`src/rtl/pulse_channel_arbiter.sv`:
```
// Round-robin arbiter that funnels sticky per-source event requests into one
// shared pulse-synchronizer channel, spacing pulses by a gap and optional ack.
module pulse_channel_arbiter #(
    parameter int N      = 4,
    parameter int GAP    = 3,
    parameter bit ACK_EN = 1'b1,
    parameter int IDW    = $clog2(N)
) (
    input  logic           clk,
    input  logic           rst,
    input  logic [N-1:0]   req_i,
    input  logic           ack_i,
    input  logic           clr_ovf_i,
    output logic           pulse_o,
    output logic [IDW-1:0] id_o,
    output logic           busy_o,
    output logic [N-1:0]   pending_o,
    output logic [N-1:0]   overflow_o
);

    localparam int CW = (GAP > 1) ? $clog2(GAP) : 1;

    typedef enum logic [1:0] {
        S_IDLE,
        S_ISSUE,
        S_HOLD,
        S_WAIT_ACK
    } state_t;

    state_t         state_q;
    logic [CW-1:0]  cnt_q;
    logic [IDW-1:0] last_q;
    logic [IDW-1:0] id_q;
    logic           pulse_q;
    logic           busy_q;
    logic           ack_lat_q;
    logic [N-1:0]   pending_q;
    logic [N-1:0]   overflow_q;

    logic           found;
    logic [IDW-1:0] win;
    logic [N-1:0]   grant_clr;
    logic [N-1:0]   pending_d;
    logic [N-1:0]   overflow_d;

    // Search starts one past the last winner and wraps, giving round-robin order.
    always_comb begin
        int idx;
        found = 1'b0;
        win   = '0;
        idx   = 0;
        for (int i = 1; i <= N; i++) begin
            idx = int'(last_q) + i;
            if (idx >= N) idx = idx - N;
            if (!found && pending_q[IDW'(idx)]) begin
                found = 1'b1;
                win   = IDW'(idx);
            end
        end
    end

    always_comb begin
        grant_clr = '0;
        if (state_q == S_IDLE && found) grant_clr = N'(1) << win;
        pending_d  = (pending_q & ~grant_clr) | req_i;
        overflow_d = (clr_ovf_i ? '0 : overflow_q) | (req_i & pending_q & ~grant_clr);
    end

    always_ff @(posedge clk) begin
        if (rst) begin
            state_q    <= S_IDLE;
            cnt_q      <= '0;
            last_q     <= IDW'(N - 1);
            id_q       <= '0;
            pulse_q    <= 1'b0;
            busy_q     <= 1'b0;
            ack_lat_q  <= 1'b0;
            pending_q  <= '0;
            overflow_q <= '0;
        end else begin
            pending_q  <= pending_d;
            overflow_q <= overflow_d;
            pulse_q    <= 1'b0;
            case (state_q)
                S_IDLE: begin
                    if (found) begin
                        state_q <= S_ISSUE;
                        id_q    <= win;
                        last_q  <= win;
                        pulse_q <= 1'b1;
                        busy_q  <= 1'b1;
                    end
                end
                S_ISSUE: begin
                    state_q <= S_HOLD;
                    cnt_q   <= CW'(GAP - 1);
                end
                S_HOLD: begin
                    ack_lat_q <= ack_lat_q | ack_i;
                    if (cnt_q == '0) begin
                        // An ack on the final hold cycle counts as already latched.
                        if (!ACK_EN || ack_lat_q || ack_i) begin
                            state_q   <= S_IDLE;
                            busy_q    <= 1'b0;
                            ack_lat_q <= 1'b0;
                        end else begin
                            state_q <= S_WAIT_ACK;
                        end
                    end else begin
                        cnt_q <= cnt_q - 1'b1;
                    end
                end
                S_WAIT_ACK: begin
                    if (ack_i) begin
                        state_q   <= S_IDLE;
                        busy_q    <= 1'b0;
                        ack_lat_q <= 1'b0;
                    end
                end
                default: begin
                    state_q <= S_IDLE;
                    busy_q  <= 1'b0;
                end
            endcase
        end
    end

    assign pulse_o    = pulse_q;
    assign id_o       = id_q;
    assign busy_o     = busy_q;
    assign pending_o  = pending_q;
    assign overflow_o = overflow_q;

endmodule

```
`config.mk`:
```
export PLATFORM = ihp-sg13g2
export DESIGN_NAME = pulse_channel_arbiter
export DESIGN_NICKNAME = d
export VERILOG_FILES = /design/src/rtl/pulse_channel_arbiter.sv
export SDC_FILE = /design/constraint.sdc
export NUM_CORES = 1
export LEC_CHECK = 0
export BUFFER_PORTS_ARGS = -buffer_cell sg13g2_buf_2
export CAP_MARGIN = 40
export CORE_MARGIN = 20
export CORE_UTILIZATION = 40
export CTS_CLUSTER_SIZE = 5
export DETAILED_ROUTE_END_ITERATION = 7
export HOLD_SLACK_MARGIN = 0.15
export SYNTH_ARGS = -nofsm -noshare
export SYNTH_HDL_FRONTEND = slang
export SYNTH_SLANG_ARGS = --single-unit
export TNS_END_PERCENT = 100
```
`constraint.sdc`:
```
create_clock -name clk -period 2.7 [get_ports clk]
set_input_delay 0.27 -clock clk [delete_from_list [all_inputs] [get_ports clk]]
set_output_delay 0.27 -clock clk [all_outputs]
set_load 0.01 [all_outputs]
```
==> metrics.txt <==
# TYPE chip_impl_metric gauge
chip_impl_metric{name="netlist.area_leader.share",unit=""} 0.487
chip_impl_metric{name="flow.area_growth_from_synthesis",unit="%"} 16.8
chip_impl_metric{name="antenna-diode-count",unit=""} 0
chip_impl_info{name="outcome",value="complete, no violations"} 1
chip_impl_info{name="worst_hold_launch",value="req_i[2]"} 1
chip_impl_info{name="hold_class",value="in2reg"} 1
chip_impl_metric{name="cpPeakStageDelay",unit="ns"} 0.21
chip_impl_info{name="critical_path.top_delay_family",value="buffers and inverters"} 1
chip_impl_metric{name="finalWeightedCongestion",unit=""} 0.525
chip_impl_metric{name="die-width",unit="µm"} 109
chip_impl_metric{name="crit_path_max_fanout",unit=""} 8
chip_impl_metric{name="pin_count_of_the_biggest_net_entering_global_routing",unit=""} 9
chip_impl_metric{name="finalSetupViolations",unit=""} 0
chip_impl_metric{name="floorplan.die.height",unit="µm"} 109
chip_impl_metric{name="finalNetCount",unit=""} 171
chip_impl_metric{name="final-max-slew-violation-count",unit=""} 0
chip_impl_metric{name="cts_htree_levels",unit=""} 2
chip_impl_metric{name="final_min_period_over_clock_period",unit=""} 0.426
chip_impl_metric{name="setup-tns-final",unit="ns"} 0
chip_impl_metric{name="via_per_inst",unit=""} 5.58
chip_impl_metric{name="finClkSkew",unit="ns"} 0.0114
chip_impl_metric{name="total_congestion_overflow",unit=""} 0
chip_impl_metric{name="cp_num_buf_inv",unit=""} 2
chip_impl_metric{name="synth-seq-area-share",unit=""} 0.487
chip_impl_metric{name="core_area",unit="µm²"} 4410
chip_impl_info{name="setup.worst_path.start_class",value="flop"} 1
chip_impl_metric{name="cts_inserted_buffers",unit=""} 5
chip_impl_info{name="crit_path_cell_trace",value="buf_1 > or2_2 > nand3_1 > buf_1 > a221oi_1 > a21oi_1"} 1
chip_impl_metric{name="hold_buffers",unit=""} 0
chip_impl_metric{name="max_freq",unit="MHz"} 870
chip_impl_metric{name="dr_total_vias",unit=""} 904
chip_impl_metric{name="postCtsResizedCells",unit=""} 0
chip_impl_metric{name="clock_sinks",unit=""} 19
chip_impl_metric{name="clk_path_buf_depth",unit=""} 2
chip_impl_metric{name="worst_skew_pair.late_latency",unit="ns"} 0.20
chip_impl_metric{name="period_needed",unit="ns"} 1.15
chip_impl_info{name="cp-startpoint",value="pending_o[1]"} 1
chip_impl_metric{name="post_drt_wl_per_cell",unit="µm"} 21.6
chip_impl_metric{name="die_area",unit="µm²"} 11900
chip_impl_metric{name="required",unit="ns"} 2.77
chip_impl_info{name="critical_path.endpoint_type",value="flop"} 1
chip_impl_info{name="synth.most_common_cell",value="sg13g2_dfrbpq_1"} 1
chip_impl_metric{name="critical_path_arrival",unit="ns"} 1.22
chip_impl_metric{name="drt-initial-drc-count",unit=""} 30
chip_impl_metric{name="drive_above_1_share",unit=""} 0.179
chip_impl_metric{name="route.detailed.drc",unit=""} 0
chip_impl_metric{name="wire_length_of_the_first_global_routing_pass",unit="µm"} 5590
chip_impl_metric{name="ioPinCount",unit=""} 20
chip_impl_info{name="synth_top_flop_cell",value="sg13g2_dfrbpq_1"} 1
chip_impl_info{name="ctsRootBufferMaster",value="sg13g2_buf_2"} 1
chip_impl_info{name="grt_setup_unrepaired",value="no"} 1
chip_impl_info{name="critPathSlowestCell",value="sg13g2_dfrbpq_1"} 1
chip_impl_info{name="clock_tree_from_tritoncts",value="built"} 1
chip_impl_metric{name="dpl.hpwl",unit="µm"} 2680
chip_impl_metric{name="start_util",unit=""} 0.434
chip_impl_metric{name="leakagePower",unit="nW"} 144
chip_impl_metric{name="netlist_cell_types",unit=""} 29
chip_impl_metric{name="syn-mean-instance-area",unit="µm²"} 16.2
chip_impl_metric{name="well_tap_count",unit=""} 0
chip_impl_metric{name="wl",unit="µm"} 3500
chip_impl_info{name="cpMostUsedCell",value="sg13g2_buf_1"} 1
chip_impl_metric{name="timing.slew.headroom",unit=""} 0.846
chip_impl_metric{name="first_global_vias",unit=""} 951
chip_impl_metric{name="finalWorstSetupSlack",unit="ns"} 1.55
chip_impl_metric{name="drv_fanout",unit=""} 0
chip_impl_metric{name="synth-seq-cells",unit=""} 19
chip_impl_metric{name="hold_violations",unit=""} 0
chip_impl_metric{name="synth-warning-count",unit=""} 1
chip_impl_metric{name="drt.antenna.violating_nets",unit=""} 0
chip_impl_metric{name="cap_violations",unit=""} 0
chip_impl_info{name="synth_top_cells_by_count",value="sg13g2_dfrbpq_1, sg13g2_a21oi_1, sg13g2_nor2_1"} 1
chip_impl_metric{name="worst_pin_slew",unit="ns"} 0.386
chip_impl_info{name="synth_top_cells_by_area",value="sg13g2_dfrbpq_1, sg13g2_a21oi_1, sg13g2_nor2_1, sg13g2_a22oi_1, sg13g2_o21ai_1"} 1
chip_impl_metric{name="track_usage",unit=""} 0.0431
chip_impl_metric{name="post-cts-setup-buffers",unit=""} 0
chip_impl_metric{name="vdd_drop_max",unit="V"} 0.00151
chip_impl_info{name="synth_top_cell_by_area",value="sg13g2_dfrbpq_1"} 1
chip_impl_metric{name="drtPass1Iterations",unit=""} 4
chip_impl_metric{name="path_clk_slew",unit="ns"} 0.07
chip_impl_metric{name="antenna_found_initial",unit=""} 0
chip_impl_metric{name="syn-instance-count",unit=""} 118
chip_impl_metric{name="cellPowerDensity",unit="nW/µm²"} 305
chip_impl_info{name="worstReg2RegStart",value="pending_o[1]"} 1
chip_impl_info{name="worst-setup-path-type",value="reg2reg"} 1
chip_impl_metric{name="place_worst_setup_slack",unit="ns"} 1.57
chip_impl_metric{name="fp-row-count",unit=""} 17
chip_impl_metric{name="synth_area",unit="µm²"} 1910
chip_impl_metric{name="port_buffers",unit=""} 19
[cell families after synthesis]
logic type / after synthesis / share of synthesized area
other: 1 / 0.00380
xor gates and xnor gates: 1 / 0.00759
AOI/OAI and AO/OA: 37 / 0.196
buffers and inverters: 11 / 0.0579
and+or+nand+nor: 48 / 0.238
muxes: 1 / 0.00949
DFF: 19 / 0.487
[power breakdown]
part           internal (mW)  total, mW  switching, mW
sequential             0.422      0.441         0.0194
clock                 0.0380      0.101         0.0625
combinational         0.0575      0.139         0.0815
[placed cells by master, fill, tap and decap left out, types with 5 or more instances in the layout]
cell type	instances
sg13g2_a22oi_1	7
sg13g2_nand2b_1	5
sg13g2_nand2_1	5
sg13g2_nor2_1	11
sg13g2_tiehi	19
sg13g2_inv_1	6
sg13g2_a21oi_1	17
sg13g2_dfrbpq_1	19
sg13g2_o21ai_1	8
sg13g2_buf_1	7
sg13g2_nor2b_1	5
sg13g2_buf_2	24
[flip-flops by register name, indices dropped and copies added (netlist names)]
name,count
overflow_o,4
pending_o,4
cnt_q,2
id_o,2
last_q,2
state_q,2
ack_lat_q,1
busy_o,1
pulse_o,1
[worst paths after layout]
| path | end | slack [ns] | cells past startpoint |
|---|---|---|---|
| setup / recovery | overflow_o[1] | 1.55 | 6 |
| hold / removal | pending_o[2] | 0.28 | 3 |
| setup reg to reg | overflow_o[1] | 1.55 | 6 |
| hold reg to reg | id_o[1] | 0.31 | 2 |
[worst reg2reg max path: stages (launching register included)]
cell and delay (ns):
sg13g2_dfrbpq_1 0.21, sg13g2_buf_1 0.15, sg13g2_or2_2 0.12, sg13g2_nand3_1 0.16, sg13g2_buf_1 0.15, sg13g2_a221oi_1 0.15
sg13g2_a21oi_1 0.09
[metrics by stage]
stage	hold WS (ns)	util	cells	total power [mW]	instance area, µm²
finish	0.285	0.506	162	0.681	2230
global route	0.260	0.506	162	0.717	2230
CTS	0.277	0.506	162	0.685	2230
detailed placement	0.297	0.495	156	0.587	2180
global placement	0.298	0.495	156	0.584	2180
floorplan	0.302	-	136	0.551	2040
[area by class of cell]
| class | instances | area, µm² |
|---|---|---|
| Clock buffer | 5 | 45.4 |
| Multi-Input combinational cell | 87 | 864 |
| Tie cell | 19 | 138 |
| Inverter | 5 | 27.2 |
| Clock inverter | 1 | 5.44 |
| Fill cell | 266 | 2180 |
| Sequential cell | 19 | 931 |
| Timing Repair Buffer | 26 | 223 |
[layer usage]
metal   track usage  wire length, µm
Metal5            0                0
Metal4      0.00200               83
Metal3       0.0744             1620
Metal2       0.0988             1790
No activity file was read; power rests on OpenSTA's default activity.
